<file path="src/rtl/bpm_uart_reporter.sv">
// Converts a 34-bit BPM value to decimal ASCII and streams it, optionally
// followed by CR LF, to a UART transmitter over a valid/ready byte handshake.
module bpm_uart_reporter #(
    parameter bit SEND_CRLF = 1'b1
) (
    input  logic        i_clk,
    input  logic        i_reset,
    input  logic [33:0] i_bpm_counter,
    input  logic        i_bpm_changed,
    output logic [7:0]  o_tx_data,
    output logic        o_tx_valid,
    input  logic        i_tx_ready,
    output logic        o_busy
);

    localparam int unsigned VAL_W     = 34;
    localparam int unsigned DIGITS    = 11;
    localparam int unsigned BCD_W     = DIGITS * 4;
    localparam int unsigned CNT_W     = 6;
    localparam int unsigned IDX_W     = 4;
    localparam logic [CNT_W-1:0] LAST_BIT  = CNT_W'(VAL_W - 1);
    localparam logic [IDX_W-1:0] TOP_DIGIT = IDX_W'(DIGITS - 1);

    typedef enum logic [2:0] {
        IDLE,
        CONVERT,
        SKIP,
        SEND_DIGIT,
        SEND_CR,
        SEND_LF
    } state_t;

    state_t             state;
    logic [VAL_W-1:0]   value;
    logic [VAL_W-1:0]   pending_value;
    logic               pending;
    logic [BCD_W-1:0]   bcd;
    logic [CNT_W-1:0]   bit_cnt;
    logic [IDX_W-1:0]   idx;

    // One double-dabble iteration: add 3 to every digit >= 5, then shift in the next bit.
    function automatic logic [BCD_W-1:0] dd_step(input logic [BCD_W-1:0] b, input logic bit_in);
        logic [BCD_W-1:0] a;
        a = b;
        for (int i = 0; i < int'(DIGITS); i++) begin
            if (a[4*i +: 4] >= 4'd5) a[4*i +: 4] = a[4*i +: 4] + 4'd3;
        end
        return {a[BCD_W-2:0], bit_in};
    endfunction

    function automatic logic [3:0] digit_at(input logic [BCD_W-1:0] b, input logic [IDX_W-1:0] i);
        return b[{i, 2'b00} +: 4];
    endfunction

    function automatic logic [7:0] ascii(input logic [3:0] d);
        return 8'h30 + {4'b0000, d};
    endfunction

    always_ff @(posedge i_clk) begin
        if (i_reset) begin
            state         <= IDLE;
            o_tx_valid    <= 1'b0;
            o_tx_data     <= 8'h00;
            o_busy        <= 1'b0;
            pending       <= 1'b0;
            pending_value <= '0;
            value         <= '0;
            bcd           <= '0;
            bit_cnt       <= '0;
            idx           <= '0;
        end else begin
            // Updates arriving mid-message are parked; the latest one wins.
            if (i_bpm_changed && state != IDLE) begin
                pending       <= 1'b1;
                pending_value <= i_bpm_counter;
            end

            case (state)
                IDLE: begin
                    if (i_bpm_changed || pending) begin
                        value   <= i_bpm_changed ? i_bpm_counter : pending_value;
                        pending <= 1'b0;
                        bcd     <= '0;
                        bit_cnt <= '0;
                        o_busy  <= 1'b1;
                        state   <= CONVERT;
                    end
                end

                CONVERT: begin
                    bcd     <= dd_step(bcd, value[VAL_W-1]);
                    value   <= {value[VAL_W-2:0], 1'b0};
                    bit_cnt <= bit_cnt + CNT_W'(1);
                    if (bit_cnt == LAST_BIT) begin
                        idx   <= TOP_DIGIT;
                        state <= SKIP;
                    end
                end

                // Strip leading zeros, but always keep the units digit.
                SKIP: begin
                    if (idx != '0 && digit_at(bcd, idx) == 4'd0) begin
                        idx <= idx - IDX_W'(1);
                    end else begin
                        o_tx_data  <= ascii(digit_at(bcd, idx));
                        o_tx_valid <= 1'b1;
                        state      <= SEND_DIGIT;
                    end
                end

                SEND_DIGIT: begin
                    if (i_tx_ready) begin
                        if (idx != '0) begin
                            idx       <= idx - IDX_W'(1);
                            o_tx_data <= ascii(digit_at(bcd, idx - IDX_W'(1)));
                        end else if (SEND_CRLF) begin
                            o_tx_data <= 8'h0D;
                            state     <= SEND_CR;
                        end else begin
                            o_tx_valid <= 1'b0;
                            o_busy     <= pending || i_bpm_changed;
                            state      <= IDLE;
                        end
                    end
                end

                SEND_CR: begin
                    if (i_tx_ready) begin
                        o_tx_data <= 8'h0A;
                        state     <= SEND_LF;
                    end
                end

                SEND_LF: begin
                    if (i_tx_ready) begin
                        o_tx_valid <= 1'b0;
                        o_busy     <= pending || i_bpm_changed;
                        state      <= IDLE;
                    end
                end

                default: state <= IDLE;
            endcase
        end
    end

endmodule

</file>
<file path="config.mk">
export PLATFORM = ihp-sg13g2
export DESIGN_NAME = bpm_uart_reporter
export DESIGN_NICKNAME = d
export VERILOG_FILES = /design/src/rtl/bpm_uart_reporter.sv
export SDC_FILE = /design/constraint.sdc
export NUM_CORES = 1
export LEC_CHECK = 0
export ABC_AREA = 1
export BUFFER_PORTS_ARGS = -buffer_cell sg13g2_buf_4
export CAP_MARGIN = 20
export CORE_UTILIZATION = 45
export DETAILED_ROUTE_END_ITERATION = 10
export SLEW_MARGIN = 20
export SYNTH_ARGS = -nofsm -noshare
export SYNTH_HDL_FRONTEND = slang
export SYNTH_SLANG_ARGS = --single-unit
</file>
<file path="constraint.sdc">
create_clock -name i_clk -period 2 [get_ports i_clk]
set_input_delay 0.2 -clock i_clk [delete_from_list [all_inputs] [get_ports i_clk]]
set_output_delay 0.2 -clock i_clk [all_outputs]
set_load 0.05 [all_outputs]
</file>
<file path="ihp-sg13g2_excerpts/config.mk">
# From ihp-sg13g2/config.mk (excerpt)
# A value set with ?= is a default, which the design's own settings replace.
export DONT_USE_CELLS += \
sg13g2_lgcp_1 \
sg13g2_sighold \
sg13g2_slgcp_1 \
sg13g2_dfrbp_2
export IO_PLACER_V ?= Metal2
export IO_PLACER_H ?= Metal3
export MIN_ROUTING_LAYER    ?= Metal2
export MAX_ROUTING_LAYER    ?= Metal5
</file>
<file path="ihp-sg13g2_excerpts/tech.lef">
# From ihp-sg13g2/lef/sg13g2_tech.lef (excerpt)
LAYER Metal2
  TYPE ROUTING ;
  DIRECTION VERTICAL ;
  PITCH 0.48 ;
  WIDTH 0.20 ;
END Metal2
LAYER Metal3
  TYPE ROUTING ;
  DIRECTION HORIZONTAL ;
  PITCH 0.42 ;
  WIDTH 0.20 ;
END Metal3
LAYER Metal4
  TYPE ROUTING ;
  DIRECTION VERTICAL ;
  PITCH 0.48 ;
  WIDTH 0.20 ;
END Metal4
LAYER Metal5
  TYPE ROUTING ;
  DIRECTION HORIZONTAL ;
  PITCH 0.42 ;
  WIDTH 0.20 ;
END Metal5
# From ihp-sg13g2/lef/sg13g2_stdcell.lef (excerpt)
SITE CoreSite
  CLASS CORE ;
  SIZE 0.48 BY 3.78 ;
END CoreSite
</file>
<file path="ihp-sg13g2_excerpts/setRC.tcl">
# From ihp-sg13g2/setRC.tcl (excerpt)
# kohm/um and pF/um, for estimates until the routed wires are extracted.
set_layer_rc -layer Metal2 -resistance 2.53519E-03 -capacitance 1.69121E-04
set_layer_rc -layer Metal3 -resistance 1.54329E-03 -capacitance 1.82832E-04
set_layer_rc -layer Metal4 -resistance 6.31424E-04 -capacitance 1.66454E-04
set_layer_rc -layer Metal5 -resistance 6.84051E-04 -capacitance 8.57431E-05
set_wire_rc -signal -resistance 2.07259E-03 -capacitance 1.73072E-04
set_wire_rc -clock -resistance 2.48603E-03 -capacitance 1.44812E-04
</file>
<file path="ihp-sg13g2_excerpts/cells.lib">
/* Excerpt of the cell library that the flow read, with its values unchanged. It holds, for a
   selection of cell families, the type with the most instances after synthesis of the first run.
   Some cells of the worst setup path after synthesis of the first run are included. Some of that
   path's arcs have their delay table, in full. Everything else is left out. */
/* ihp-sg13g2/lib/sg13g2_stdcell_typ_1p20V_25C.lib */
library (sg13g2_stdcell_typ_1p20V_25C) {
  delay_model : table_lookup;
  capacitive_load_unit (1,pf);
  leakage_power_unit : "1pW";
  time_unit : "1ns";
  voltage_unit : "1V";
  nom_temperature : 25;
  nom_voltage : 1.2;
  operating_conditions (sg13g2_stdcell_typ_1p20V_25C) {
    process : 1;
    temperature : 25;
    voltage : 1.2;
  }
  lu_table_template (TIMING_DELAY_7x7ds1) {
    variable_1 : input_net_transition;
    variable_2 : total_output_net_capacitance;
  }
  cell (sg13g2_a21oi_1) {
    area : 9.072;
    cell_leakage_power : 114.477;
    pin (Y) {
      direction : "output";
      function : "!((A1*A2)+B1)";
    }
    pin (A1) {
      direction : "input";
      capacitance : 0.00301392;
      rise_capacitance : 0.00298592;
      fall_capacitance : 0.00304192;
    }
    pin (A2) {
      direction : "input";
      capacitance : 0.00304949;
      rise_capacitance : 0.00309582;
      fall_capacitance : 0.00300316;
    }
    pin (B1) {
      direction : "input";
      capacitance : 0.00287829;
      rise_capacitance : 0.0029488;
      fall_capacitance : 0.00280779;
    }
  }
  cell (sg13g2_dfrbpq_1) {
    area : 48.9888;
    cell_leakage_power : 510.516;
    pin (Q) {
      direction : "output";
      function : "IQ";
      timing () {
        related_pin : "CLK";
        timing_sense : non_unate;
        timing_type : rising_edge;
        cell_rise (TIMING_DELAY_7x7ds1) {
          index_1 ("0.0186, 0.0966, 0.174, 0.3294, 0.6408, 1.263, 2.5074");
          index_2 ("0.001, 0.0234, 0.039, 0.0648, 0.108, 0.18, 0.3");
          values ( \
            "0.156312, 0.221556, 0.264872, 0.336742, 0.456284, 0.655461, 0.98727", \
            "0.193883, 0.259702, 0.303134, 0.374646, 0.494267, 0.693571, 1.02603", \
            "0.219552, 0.28525, 0.328671, 0.400172, 0.519756, 0.718981, 1.05283", \
            "0.258003, 0.323679, 0.367198, 0.438686, 0.558207, 0.75734, 1.0894", \
            "0.313349, 0.378983, 0.422406, 0.494019, 0.613563, 0.812697, 1.14462", \
            "0.389671, 0.455303, 0.498808, 0.570266, 0.689911, 0.889149, 1.22102", \
            "0.492522, 0.55849, 0.601935, 0.673454, 0.793027, 0.992345, 1.32417" \
          );
        }
      }
    }
    pin (CLK) {
      direction : "input";
      capacitance : 0.00276968;
      rise_capacitance : 0.00296935;
      fall_capacitance : 0.00253673;
    }
    pin (D) {
      direction : "input";
      capacitance : 0.00141962;
      rise_capacitance : 0.00140953;
      fall_capacitance : 0.00142972;
    }
    pin (RESET_B) {
      direction : "input";
      capacitance : 0.00508666;
      rise_capacitance : 0.00509659;
      fall_capacitance : 0.00507838;
    }
    ff (IQ,IQN) {
      clear : "RESET_B'";
      clocked_on : "CLK";
      next_state : "D";
    }
  }
  cell (sg13g2_nand2_1) {
    area : 7.2576;
    cell_leakage_power : 81.2456;
    pin (Y) {
      direction : "output";
      function : "!(A*B)";
    }
    pin (A) {
      direction : "input";
      capacitance : 0.00288593;
      rise_capacitance : 0.00292764;
      fall_capacitance : 0.00284422;
    }
    pin (B) {
      direction : "input";
      capacitance : 0.00297812;
      rise_capacitance : 0.00309603;
      fall_capacitance : 0.0028602;
    }
  }
  cell (sg13g2_nand4_1) {
    area : 10.8864;
    pin (Y) {
      direction : "output";
      function : "!(A*B*C*D)";
      timing () {
        related_pin : "A";
        timing_sense : negative_unate;
        timing_type : combinational;
        cell_fall (TIMING_DELAY_7x7ds1) {
          index_1 ("0.0186, 0.0966, 0.174, 0.3294, 0.6408, 1.263, 2.5074");
          index_2 ("0.001, 0.0234, 0.039, 0.0648, 0.108, 0.18, 0.3");
          values ( \
            "0.0571422, 0.23621, 0.358715, 0.560983, 0.899797, 1.46363, 2.40448", \
            "0.0832838, 0.269501, 0.392465, 0.595222, 0.934148, 1.49842, 2.43911", \
            "0.101703, 0.302745, 0.426483, 0.629321, 0.968394, 1.53301, 2.47339", \
            "0.128065, 0.362824, 0.492718, 0.69756, 1.03638, 1.60097, 2.54196", \
            "0.166688, 0.458366, 0.607765, 0.829731, 1.17673, 1.74079, 2.68016", \
            "0.222943, 0.598115, 0.783269, 1.04512, 1.43144, 2.02012, 2.9652", \
            "0.306275, 0.798252, 1.03454, 1.36326, 1.83016, 2.50546, 3.51282" \
          );
        }
      }
    }
    pin (A) {
      direction : "input";
      capacitance : 0.00287103;
      rise_capacitance : 0.00290247;
      fall_capacitance : 0.00283958;
    }
    pin (B) {
      direction : "input";
      capacitance : 0.00301034;
      rise_capacitance : 0.00310698;
      fall_capacitance : 0.00291369;
    }
    pin (C) {
      direction : "input";
      capacitance : 0.00302907;
      rise_capacitance : 0.00313842;
      fall_capacitance : 0.00291972;
    }
    pin (D) {
      direction : "input";
      capacitance : 0.00299934;
      rise_capacitance : 0.00312127;
      fall_capacitance : 0.00287742;
    }
  }
  cell (sg13g2_nor2_2) {
    area : 10.8864;
    pin (Y) {
      direction : "output";
      function : "!(A+B)";
      timing () {
        related_pin : "B";
        timing_sense : negative_unate;
        timing_type : combinational;
        cell_fall (TIMING_DELAY_7x7ds1) {
          index_1 ("0.0186, 0.0966, 0.174, 0.3294, 0.6408, 1.263, 2.5074");
          index_2 ("0.001, 0.0234, 0.039, 0.0648, 0.108, 0.18, 0.3");
          values ( \
            "0.0197571, 0.0476104, 0.0650549, 0.0937577, 0.141823, 0.221673, 0.354802", \
            "0.0386333, 0.0870498, 0.10944, 0.141944, 0.191559, 0.271936, 0.405015", \
            "0.0485818, 0.112864, 0.141504, 0.180362, 0.23623, 0.320312, 0.454285", \
            "0.060578, 0.150354, 0.188545, 0.239802, 0.308881, 0.40617, 0.549165", \
            "0.0757694, 0.202549, 0.257308, 0.327136, 0.420615, 0.5438, 0.714947", \
            "0.0931214, 0.270547, 0.349765, 0.451501, 0.580804, 0.751288, 0.973879", \
            "0.108972, 0.352664, 0.46555, 0.612956, 0.803258, 1.04346, 1.35258" \
          );
        }
      }
    }
    pin (A) {
      direction : "input";
      capacitance : 0.00580332;
      rise_capacitance : 0.0057576;
      fall_capacitance : 0.00584904;
    }
    pin (B) {
      direction : "input";
      capacitance : 0.00560432;
      rise_capacitance : 0.00575112;
      fall_capacitance : 0.00545751;
    }
  }
}
</file>
Cells and area after synthesis of the first run, for the excerpt's cell types

Cells by type:

| cell type                     | number | area of all instances (µm²) |
|---|---|---|
| nand2_1                       | 206    | 1495.1 |
| a21oi_1                       | 145    | 1315.4 |
| dfrbpq_1                      | 133    | 6515.5 |
| nor2_2                        | 14     | 152.4 |
| nand4_1                       | 12     | 130.6 |
| types not in the excerpt (27) | 532    | 4631.7 |
| all cells                     | 1042   | 14240.8 |

Slew, load and delay along the worst setup path after synthesis of the first run

Ideal clock, no wire load.

Path kind: reg2reg
Launch clock arrival: 0.0000 ns

Arc by arc:

| cell type | timing arc | edges        | slew at the input (ns) | fanout | load (pF) | cell delay (ns) | output arrival (ns) |
|---|---|---|---|---|---|---|---|
| dfrbpq_1  | CLK to Q   | rise to rise | 0.0000                 | 1      | 0.0173    | 0.1948          | 0.1948 |
| buf_16    | A to X     | rise to rise | 0.0798                 | 8      | 0.0530    | 0.0960          | 0.2908 |
| nor2_2    | B to Y     | rise to fall | 0.0297                 | 1      | 0.0084    | 0.0326          | 0.3234 |
| buf_8     | A to X     | fall to fall | 0.0272                 | 10     | 0.0377    | 0.0800          | 0.4035 |
| buf_8     | A to X     | fall to fall | 0.0298                 | 10     | 0.0331    | 0.0797          | 0.4832 |
| a21oi_2   | A1 to Y    | fall to rise | 0.0282                 | 1      | 0.0029    | 0.0514          | 0.5346 |
| nand4_1   | A to Y     | rise to fall | 0.0427                 | 1      | 0.0029    | 0.0803          | 0.6149 |
| nand2_1   | B to Y     | fall to rise | 0.0736                 | 2      | 0.0087    | 0.0707          | 0.6856 |
| nand2_2   | A to Y     | rise to fall | 0.0580                 | 1      | 0.0058    | 0.0501          | 0.7357 |
| nor2_2    | A to Y     | fall to rise | 0.0372                 | 2      | 0.0058    | 0.0598          | 0.7955 |
| nand3_1   | A to Y     | rise to fall | 0.0520                 | 1      | 0.0084    | 0.1016          | 0.8971 |
| buf_8     | A to X     | fall to fall | 0.1021                 | 10     | 0.0284    | 0.1118          | 1.0089 |
| nand3_1   | A to Y     | fall to rise | 0.0290                 | 5      | 0.0121    | 0.0617          | 1.0705 |
| nor2b_1   | B_N to Y   | rise to rise | 0.0804                 | 1      | 0.0058    | 0.1264          | 1.1969 |
| nor2_2    | A to Y     | rise to fall | 0.0914                 | 1      | 0.0014    | 0.0480          | 1.2450 |

Arrival time: 1.2450 ns
Data required time: 1.8795 ns
Slack: 0.6346 ns

==> run summary, run 1 <==
Synth area leader - dfrbpq_1
Synth cell types - 32
Hold Fails Final Rpt - 0
Worst setup EP type - flip-flop
Tap cells - 0
FMAX - 558 MHz
Postcts setup bufs - 0
Power share of the sequential group - 0.431
Ranking of synthesized cells by area - dfrbpq_1 46%, nand2_1 10%, a21oi_1 9.2%
Root buffer cell - buf_8
Initial antenna violation count - 0
FF-to-FF setup slack - 0.21 ns
Failing checks - fanout limit
Worst min-delay path class - primary input to flip-flop
DRT Pass-1 Iters - 7
CTS H-tree depth - 5
Worst path most repeated cell - nor2_2
Max-fanout violation count - 1
Worst Path Class, Setup - flip-flop to flip-flop
Cell family with most CP delay - simple AND/OR/NAND/NOR gates
Initial Util - 0.461
Total negative slack - 0 ns
Max_slew headroom - 0.851
Skew final - 0.0101 ns
Reg clk slew, reported paths - 0.02 ns
WL final - 26700 um
Unrepaired setup endpoints after global routing - false
Syn Area/Cell - 13.7 um2
Post-synthesis xor/xnor area fraction - 0
Slowest library cell on the worst path - dfrbpq_1
Mux contribution to synthesized area - 0
Worst Tran Pin Value - 0.374 ns
Switching share of total power - 0.275
Kind of start point of the critical path - flip-flop
Post-Layout Cell Count - 1277
IO Port Bufs - 45
Fin crit period - 1.79 ns
Boundary Pins - 48
Top_reg_cell synth - dfrbpq_1
Static leakage - 932 nW
Clock sinks - 133
Core ar. - 0.0309 mm2
Crit-path max cell delay - 0.32 ns
Antenna Nets Post-Route - 0
Wirelength per Cell - 20.9 um
Area growth, synth to finish - 21.4%
CP cell instances - nor2_2, buf_1, a21oi_1, nand4_1, nand2_1, nand2_2, nor2_2, nand3_1, nand3_1, nor2b_1, nor2_2
Max-Cap Viols - 0
# hold bufs at CTS - 1
Switching Power - 2.82 mW
Clk buf depth - 3
Combinational family with the most area after synthesis - simple AND/OR/NAND/NOR gates
CP Data Arrival Time - 2.04 ns
Pwr/cell area - 594 mW/mm2
Final setup fails - 0
Simple-gate share of the synthesized area - 0.229
Gates resized, CTS repair - 0
Num CTS Buffers - 49
Fin. max-slew vios - 0
Clock Latency Late Sink - 0.37 ns
Complex-gate fraction of the synthesized area - 0.211
Required time of the critical path - 2.25 ns
Total track usage - 0.0814
Fin crit share - 0.895
Cell Area, Synth - 0.0142 mm2
Initial drt markers - 390
Largest net degree at the start of global routing - 17
Residual DRC - 0
Clock power frac - 0.328
Layout cell share with drive strength beyond 1 - 0.109
First-pass GRT wire length - 44300 um
Routability cong. - 0.504
#FFs+latches synth - 133
PnR worst setup slack - 0.209 ns
Syn Inst Count - 1042
Area share of the largest cell type after synthesis - 0.458
Cell Int Power - 7.46 mW
Synthesis Warnings - 1
Cell with the most instances after synthesis - nand2_1
Routed vias - 7260
Vias in the first global route - 7423
DR vias/cell - 5.69
Pre-CTS setup slack - 0.257 ns
TritonCTS clock tree - done
Nets - 1312
Outcome - finished with violations
Most frequent cells after synthesis - 206 x nand2_1, 145 x a21oi_1, 133 x dfrbpq_1, 96 x inv_1, 91 x o21ai_1
Row Count - 46
Chip width - 213 um
Worst hold margin - 0.0337 ns
CP max FO - 8
Ant diodes - 0
Total grt overflow - 0
Combinational fraction of design power - 0.240
Critical path buffer and inverter count - 1
Die area - 0.0453 mm2
Register area share after synthesis - 0.458
Placed Instances - 1222
Worst vdd ir - 11.3 mV
Hpwl dp - 20400 um
Die H - 213 um
[stage by stage]
step | instance area [um2] | util | total power, mW
after floorplan | 15200 | - | 6.33
after global placement | 15700 | 0.510 | 6.91
after detailed placement | 15700 | 0.510 | 6.93
after CTS | 17300 | 0.560 | 10.3
after global routing | 17300 | 0.560 | 10.8
final | 17300 | 0.560 | 10.3
[registers in the layout, indices dropped and copies added, names as in the netlist]
signal / cells
o_busy: 1
pending: 1
pending_value: 34
bit_cnt: 6
state: 3
value: 34
o_tx_data: 5
bcd: 44
idx: 4
o_tx_valid: 1
[layout by cell type (no fill, tap or decap), drive strengths merged]
master	count
buf	188
and3	1
nand3	62
nor3	9
tielo	2
nor4	2
tiehi	133
nand2b	17
nand4	12
dfrbpq	133
nand3b	1
dlygate4sd3	1
o21ai	91
a21oi	146
nor2b	16
nor2	64
a22oi	59
nand2	217
inv	107
a21o	13
a221oi	3
[path summary, 6_finish.rpt]
path,end,startpoint,cells after the start
worst max-delay path,o_tx_data[4],idx[1],11
worst min-delay path,pending_value[4],i_bpm_counter[4],3
worst max register to register,o_tx_data[4],idx[1],11
worst min register to register,pending_value[13],pending_value[13],2
[metal layers]
metal,share of wire,routed length (um),track usage
Metal5,0,0,0
Metal4,0.034,913,0.00156
Metal3,0.44,11700,0.129
Metal2,0.53,14100,0.202
[tightest hold or removal path, cell delays in order]
cell	delay [ns]
buf_4	0.06
o21ai_1	0.08
a21oi_1	0.03
[cell type report]
| class | instances | area (um2) |
|---|---|---|
| Timing Repair Buffer | 140 | 1410 |
| Inverter | 102 | 588 |
| Clock inverter | 5 | 27.2 |
| Fill cell | 1766 | 13600 |
| Sequential cell | 133 | 6520 |
| Tie cell | 135 | 980 |
| Multi-Input combinational cell | 713 | 6270 |
| Clock buffer | 49 | 1500 |
[power groups by stage]
stage          Clock (mW)  Sequential [mW]  Combinational [mW]
6_report             3.38             4.43                2.47
5_1_grt              3.54             4.47                2.78
4_1_cts              3.41             4.44                2.47
3_5_place_dp            0             4.47                2.46
3_3_place_gp            0             4.46                2.45
2_1_floorplan           0             4.47                1.86
[logic make-up (layout without fill, tap and decap cells)]
kind of cell	count (synthesis)	count (layout)
AND/OR/NAND/NOR	401	401
buffers and inverters	194	296
AO/OA/AOI/OAI	312	312
flip-flops	133	133
other	2	135
No activity file was read; power rests on OpenSTA's default activity.
==> run 2: changes to the inputs <==
- RECOVER_POWER: unset -> 25
==> run 2 against run 1 <==
Compared with the run above:
- the flow still finishes with violations (fanout limit)
- cell count unchanged
- design area fell by 0.52%
- sequential power barely moved
- non-clock buffer count unchanged
- hold slack better by 0.0012 ns
- clock skew is 0.0013 ns lower
- critical path type unchanged
- critical endpoint is now o_tx_data[3]
==> run summary, run 2 (synthesized netlist as in run 1, its figures left out) <==
Ant diodes - 0 (unchanged)
Total negative slack - 0 ns (unchanged)
DRT Pass-1 Iters - 5 (was 7)
Max_slew headroom - 0.851 (about the same)
Fin crit period - 1.78 ns (was 1.79 ns)
CP Data Arrival Time - 2.03 ns (was 2.04 ns)
Antenna Nets Post-Route - 0 (unchanged)
Num CTS Buffers - 49 (unchanged)
Reg clk slew, reported paths - 0.03 ns (was 0.02 ns)
Worst Setup EP - o_tx_data[3] (was o_tx_data[4])
Max-fanout violation count - 1 (unchanged)
FF-to-FF setup slack - 0.22 ns (was 0.21 ns)
Worst setup EP type - flip-flop (unchanged)
FF-to-FF Start - idx[1] (unchanged)
Fin util - 0.557 (was 0.560)
Initial Util - 0.461 (unchanged)
FMAX - 561 MHz (was 558 MHz)
Commonest non-fill, non-tap cell in the layout - nand2_1 (unchanged)
# hold bufs at CTS - 1 (unchanged)
Initial antenna violation count - 0 (unchanged)
First-pass GRT wire length - 44300 um (unchanged)
WL final - 26700 um (about the same)
CP Launch Point - idx[1] (unchanged)
Postcts setup bufs - 0 (unchanged)
Total grt overflow - 0 (unchanged)
Die area - 0.0453 mm2 (unchanged)
Routability cong. - 0.504 (unchanged)
Tap cells - 0 (unchanged)
Fin crit share - 0.892 (was 0.895)
Boundary Pins - 48 (unchanged)
Clock Latency Late Sink - 0.37 ns (about the same)
Row Count - 46 (unchanged)
Largest net degree at the start of global routing - 17 (unchanged)
Clk buf depth - 3 (unchanged)
Slowest library cell on the worst path - dfrbpq_1 (unchanged)
FF-to-FF End - o_tx_data[3] (was o_tx_data[4])
Worst Path Class, Setup - flip-flop to flip-flop (unchanged)
Nets - 1312 (unchanged)
Worst R2R Path Depth - 11 (unchanged)
Sequential Area - 0.00652 mm2 (unchanged)
Kind of start point of the critical path - flip-flop (unchanged)
Cell family with most CP delay - simple AND/OR/NAND/NOR gates (unchanged)
Unrepaired setup endpoints after global routing - false (unchanged)
Largest register FFs - 44 (unchanged)
Total track usage - 0.0814 (unchanged)
Residual DRC - 0 (unchanged)
Layout cell share with drive strength beyond 1 - 0.0971 (was 0.109)
Crit-path max cell delay - 0.32 ns (about the same)
Worst Tran Pin Value - 0.372 ns (was 0.374 ns)
Pwr/cell area - 593 mW/mm2 (was 594 mW/mm2)
Placed Instances - 1222 (unchanged)
Hpwl dp - 20400 um (unchanged)
Largest Register - bcd (unchanged)
CP max FO - 8 (unchanged)
TritonCTS clock tree - done (unchanged)
Most frequent cells in the layout - 206 x nand2_1, 145 x a21oi_1, 133 x dfrbpq_1, 133 x tiehi, 101 x inv_1 (unchanged)
Vias in the first global route - 7423 (unchanged)
Post-Place Cell Area - 0.0157 mm2 (unchanged)
Wirelength per Cell - 20.9 um (about the same)
Worst min-delay path class - primary input to flip-flop (unchanged)
Skew final - 0.00877 ns (was 0.0101 ns)
Top Registers - bcd (44), pending_value (34), value (34) (unchanged)
Outcome - finished with violations (unchanged)
Multi-input gate area - 0.00627 mm2 (unchanged)
Die H - 213 um (unchanged)
Root buffer cell - buf_8 (unchanged)
CTS H-tree depth - 5 (unchanged)
IO Port Bufs - 45 (unchanged)
Chip width - 213 um (unchanged)
Final setup fails - 0 (unchanged)
Worst hold margin - 0.0349 ns (was 0.0337 ns)
Routed vias - 7258 (was 7260)
Core ar. - 0.0309 mm2 (unchanged)
Gates resized, CTS repair - 0 (unchanged)
Max-Cap Viols - 0 (unchanged)
DR vias/cell - 5.68 (was 5.69)
Critical path buffer and inverter count - 1 (unchanged)
Required time of the critical path - 2.25 ns (about the same)
Filler cells - 1781 (was 1766)
Fin. max-slew vios - 0 (unchanged)
WP depth - 11 (unchanged)
Worst path most repeated cell - nor2_2 (unchanged)
Area growth, synth to finish - 20.8% (was 21.4%)
Post-Layout Cell Count - 1277 (unchanged)
Initial drt markers - 397 (was 390)
Static leakage - 933 nW (was 932 nW)
CP cell instances - nor2_2, buf_1, a21oi_1, nand4_1, nand2_1, nand2_2, nor2_2, nand3_1, nand3_1, nor2b_1, nor2_2 (unchanged)
Clock sinks - 133 (unchanged)
Failing checks - fanout limit (unchanged)
Final Cell Area - 0.0172 mm2 (was 0.0173 mm2)
Worst vdd ir - 7.54 mV (was 11.3 mV)
Hold Fails Final Rpt - 0 (unchanged)
[run 2: cell types whose count changed in the layout (fill, tap and decap cells not counted)]
cell and delta:
buf_1 +15, buf_4 -9, buf_2 -5, buf_8 -1
[run 2: layout make-up]
class / count / area share
flip-flops and latches: 133 / 0.379
clock inverters: 5 / 0.00158
repair buffers: 140 / 0.0766
tie cells: 135 / 0.0570
inverters: 102 / 0.0342
multi-input cells: 713 / 0.364
clock buffers: 49 / 0.0874
[run 2: layer usage]
metal | track usage | wire [um]
Metal5 | 0 | 3
Metal4 | 0.00156 | 891
Metal3 | 0.129 | 11700
Metal2 | 0.202 | 14100
[run 2: how the worst min path moves through the flow]
stage                            startpoint           endpoint  cells after the start
final                            i_tx_ready         o_tx_valid                      2
after global routing      i_bpm_counter[30]  pending_value[30]                      3
after CTS                 i_bpm_counter[26]  pending_value[26]                      3
after detailed placement   pending_value[2]   pending_value[2]                      2
after global placement     pending_value[4]   pending_value[4]                      2
after floorplan            pending_value[0]   pending_value[0]                      2
[run 2: stage by stage]
stage | setup slack, ns | power (mW)
final | 0.216 | 10.2
after floorplan | 0.635 | 6.33
after CTS | 0.243 | 10.3
after global placement | 0.250 | 6.91
after detailed placement | 0.257 | 6.93
after global routing | 0.0138 | 10.7
[run 2: power by group]
part	internal, mW	total, mW	switching [mW]
logic	0.765	2.40	1.64
registers	4.25	4.43	0.175
clock network	2.37	3.38	1.00
total	7.39	10.2	2.81
==> run 3: changes to the inputs <==
- BUFFER_PORTS_ARGS: -buffer_cell sg13g2_buf_4 -> -buffer_cell sg13g2_buf_2
==> run 3 against run 2 <==
Compared with the run above:
- the flow still finishes with violations (fanout limit)
- sequential share of layout area is 0.38 points higher
- core utilization shrank 0.56 points
- setup slack improved by 0.015 ns
- critical endpoint is now state[1]
- via count about the same
- largest power group unchanged
- wire length is 2.7% lower
==> run summary, run 3 (synthesized netlist as in run 1, its figures left out) <==
Outcome - finished with violations (unchanged)
Failing checks - fanout limit (unchanged)
Total grt overflow - 0 (unchanged)
Row Count - 46 (unchanged)
Tap cells - 0 (unchanged)
Max-Cap Viols - 0 (unchanged)
Worst Path Class, Setup - flip-flop to flip-flop (unchanged)
Nets - 1317 (was 1312)
Chip width - 213 um (unchanged)
Total negative slack - 0 ns (unchanged)
Largest register FFs - 44 (unchanged)
Required time of the critical path - 2.24 ns (was 2.25 ns)
Hpwl dp - 19800 um (was 20400 um)
Residual DRC - 0 (unchanged)
Antenna Nets Post-Route - 0 (unchanged)
Switching share of total power - 0.276 (was 0.275)
Most frequent cells in the layout - 206 x nand2_1, 145 x a21oi_1, 133 x dfrbpq_1, 133 x tiehi, 104 x buf_1 (was 206 x nand2_1, 145 x a21oi_1, 133 x dfrbpq_1, 133 x tiehi, 101 x inv_1)
FF-to-FF Start - idx[1] (unchanged)
Unrepaired setup endpoints after global routing - false (unchanged)
Area growth, synth to finish - 19.6% (was 20.8%)
Kind of start point of the critical path - flip-flop (unchanged)
Root buffer cell - buf_8 (unchanged)
Switching Power - 2.82 mW (was 2.81 mW)
Die H - 213 um (unchanged)
FF-to-FF setup slack - 0.23 ns (was 0.22 ns)
Boundary Pins - 48 (unchanged)
CP max FO - 8 (unchanged)
Power share of the sequential group - 0.435 (was 0.434)
FMAX - 565 MHz (was 561 MHz)
Ant diodes - 0 (unchanged)
Clock sinks - 133 (unchanged)
Post-Place Cell Area - 0.0155 mm2 (was 0.0157 mm2)
Static leakage - 943 nW (was 933 nW)
Wirelength per Cell - 20.3 um (was 20.9 um)
Routability cong. - 0.508 (was 0.504)
Commonest non-fill, non-tap cell in the layout - nand2_1 (unchanged)
Slowest library cell on the worst path - dfrbpq_1 (unchanged)
Initial Util - 0.461 (unchanged)
Worst hold endpoint - bit_cnt[0] (was o_tx_valid)
Sequential Area - 0.00652 mm2 (unchanged)
Core ar. - 0.0309 mm2 (unchanged)
Num CTS Buffers - 49 (unchanged)
Hold Fails Final Rpt - 0 (unchanged)
Largest net degree at the start of global routing - 17 (unchanged)
Initial drt markers - 296 (was 397)
Pwr/cell area - 599 mW/mm2 (was 593 mW/mm2)
Fin util - 0.551 (was 0.557)
Worst R2R Path Depth - 15 (was 11)
Reg clk slew, reported paths - 0.02 ns (was 0.03 ns)
Largest Register - bcd (unchanged)
Layout cell share with drive strength beyond 1 - 0.0952 (was 0.0971)
Max-fanout violation count - 1 (unchanged)
CTS H-tree depth - 5 (unchanged)
FF-to-FF End - state[1] (was o_tx_data[3])
CP Launch Point - idx[1] (unchanged)
Final Cell Area - 0.0170 mm2 (was 0.0172 mm2)
Worst min-delay path class - primary input to flip-flop (unchanged)
Fin crit period - 1.77 ns (was 1.78 ns)
IO Port Bufs - 45 (unchanged)
TritonCTS clock tree - done (unchanged)
CP cell instances - nor2_2, buf_2, nand2_1, o21ai_1, nor2_1, nor2b_1, nand2_1, nand3_1, nor2_2, nand3_1, buf_1, nand2_1, nor2b_1, nor2_1, nor2_1 (was nor2_2, buf_1, a21oi_1, nand4_1, nand2_1, nand2_2, nor2_2, nand3_1, nand3_1, nor2b_1, nor2_2)
Clk buf depth - 3 (unchanged)
Filler cells - 1794 (was 1781)
Total track usage - 0.0789 (was 0.0814)
Worst setup EP type - flip-flop (unchanged)
First-pass GRT wire length - 43000 um (was 44300 um)
PnR worst setup slack - 0.231 ns (was 0.216 ns)
Combinational fraction of design power - 0.236 (was 0.235)
Initial antenna violation count - 0 (unchanged)
DRT Pass-1 Iters - 5 (unchanged)
Worst Tran Pin Value - 0.333 ns (was 0.372 ns)
Worst hold stages - 2 (unchanged)
Die area - 0.0453 mm2 (unchanged)
Crit-path max cell delay - 0.30 ns (was 0.32 ns)
Clock Latency Late Sink - 0.37 ns (about the same)
Hold Startpoint - i_reset (was i_tx_ready)
WL final - 26000 um (was 26700 um)
Max_slew headroom - 0.867 (was 0.851)
Final setup fails - 0 (unchanged)
Post-Layout Cell Count - 1282 (was 1277)
Design Power - 10.2 mW (about the same)
Top Registers - bcd (44), pending_value (34), value (34) (unchanged)
Worst vdd ir - 18.8 mV (was 7.54 mV)
CP Data Arrival Time - 2.01 ns (was 2.03 ns)
Skew final - 0.0158 ns (was 0.00877 ns)
Pre-CTS setup slack - 0.275 ns (was 0.257 ns)
Worst hold margin - 0.0208 ns (was 0.0349 ns)
Clock power frac - 0.329 (was 0.331)
Vias in the first global route - 7382 (was 7423)
DR vias/cell - 5.66 (was 5.68)
Placed Instances - 1227 (was 1222)
Fin. max-slew vios - 0 (unchanged)
Fin crit share - 0.884 (was 0.892)
Multi-input gate area - 0.00627 mm2 (about the same)
Routed vias - 7260 (was 7258)
Cell Int Power - 7.38 mW (was 7.39 mW)
-- run 3: power by group through the flow --
stage | Combinational (mW) | Clock [mW] | Sequential (mW)
after CTS | 2.43 | 3.41 | 4.44
after global routing | 2.70 | 3.54 | 4.47
after detailed placement | 2.42 | 0 | 4.47
final | 2.41 | 3.36 | 4.44
after global placement | 2.42 | 0 | 4.46
after floorplan | 1.86 | 0 | 4.47
-- run 3: worst max-delay path by stage --
stage | slack [ns] | to | cells after the start
2_1_floorplan | 0.63 | o_tx_data[4] | 14
3_3_place_gp | 0.30 | state[2] | 15
3_5_place_dp | 0.28 | state[0] | 15
4_1_cts | 0.28 | state[2] | 15
5_1_grt | 0.04 | value[4] | 9
6_report | 0.23 | state[1] | 15
-- run 3: final cells by class --
type / count / area share
clock buffers: 49 / 0.0883
clock inverters: 5 / 0.00160
inverters: 102 / 0.0345
multi-input cells: 713 / 0.368
flip-flops and latches: 133 / 0.383
tie cells: 135 / 0.0575
repair buffers: 145 / 0.0674
-- run 3: timing repair --
action,4_1_cts,5_1_grt
setup buffers,0,0
hold endpoints to repair,0,1
hold buffers,0,1
resized for setup,0,0
-- run 3: critical path: cells and delay by family, from the launching register on --
kind	cells	cell delay (ns)
simple gates	12	0.97
buf+inv	2	0.33
flops	1	0.30
compound gates	1	0.05
-- run 3: layer usage --
metal | track usage | routed length, um
Metal2 | 0.191 | 13700
Metal3 | 0.128 | 11500
Metal4 | 0.00292 | 699
Metal5 | 0 | 1
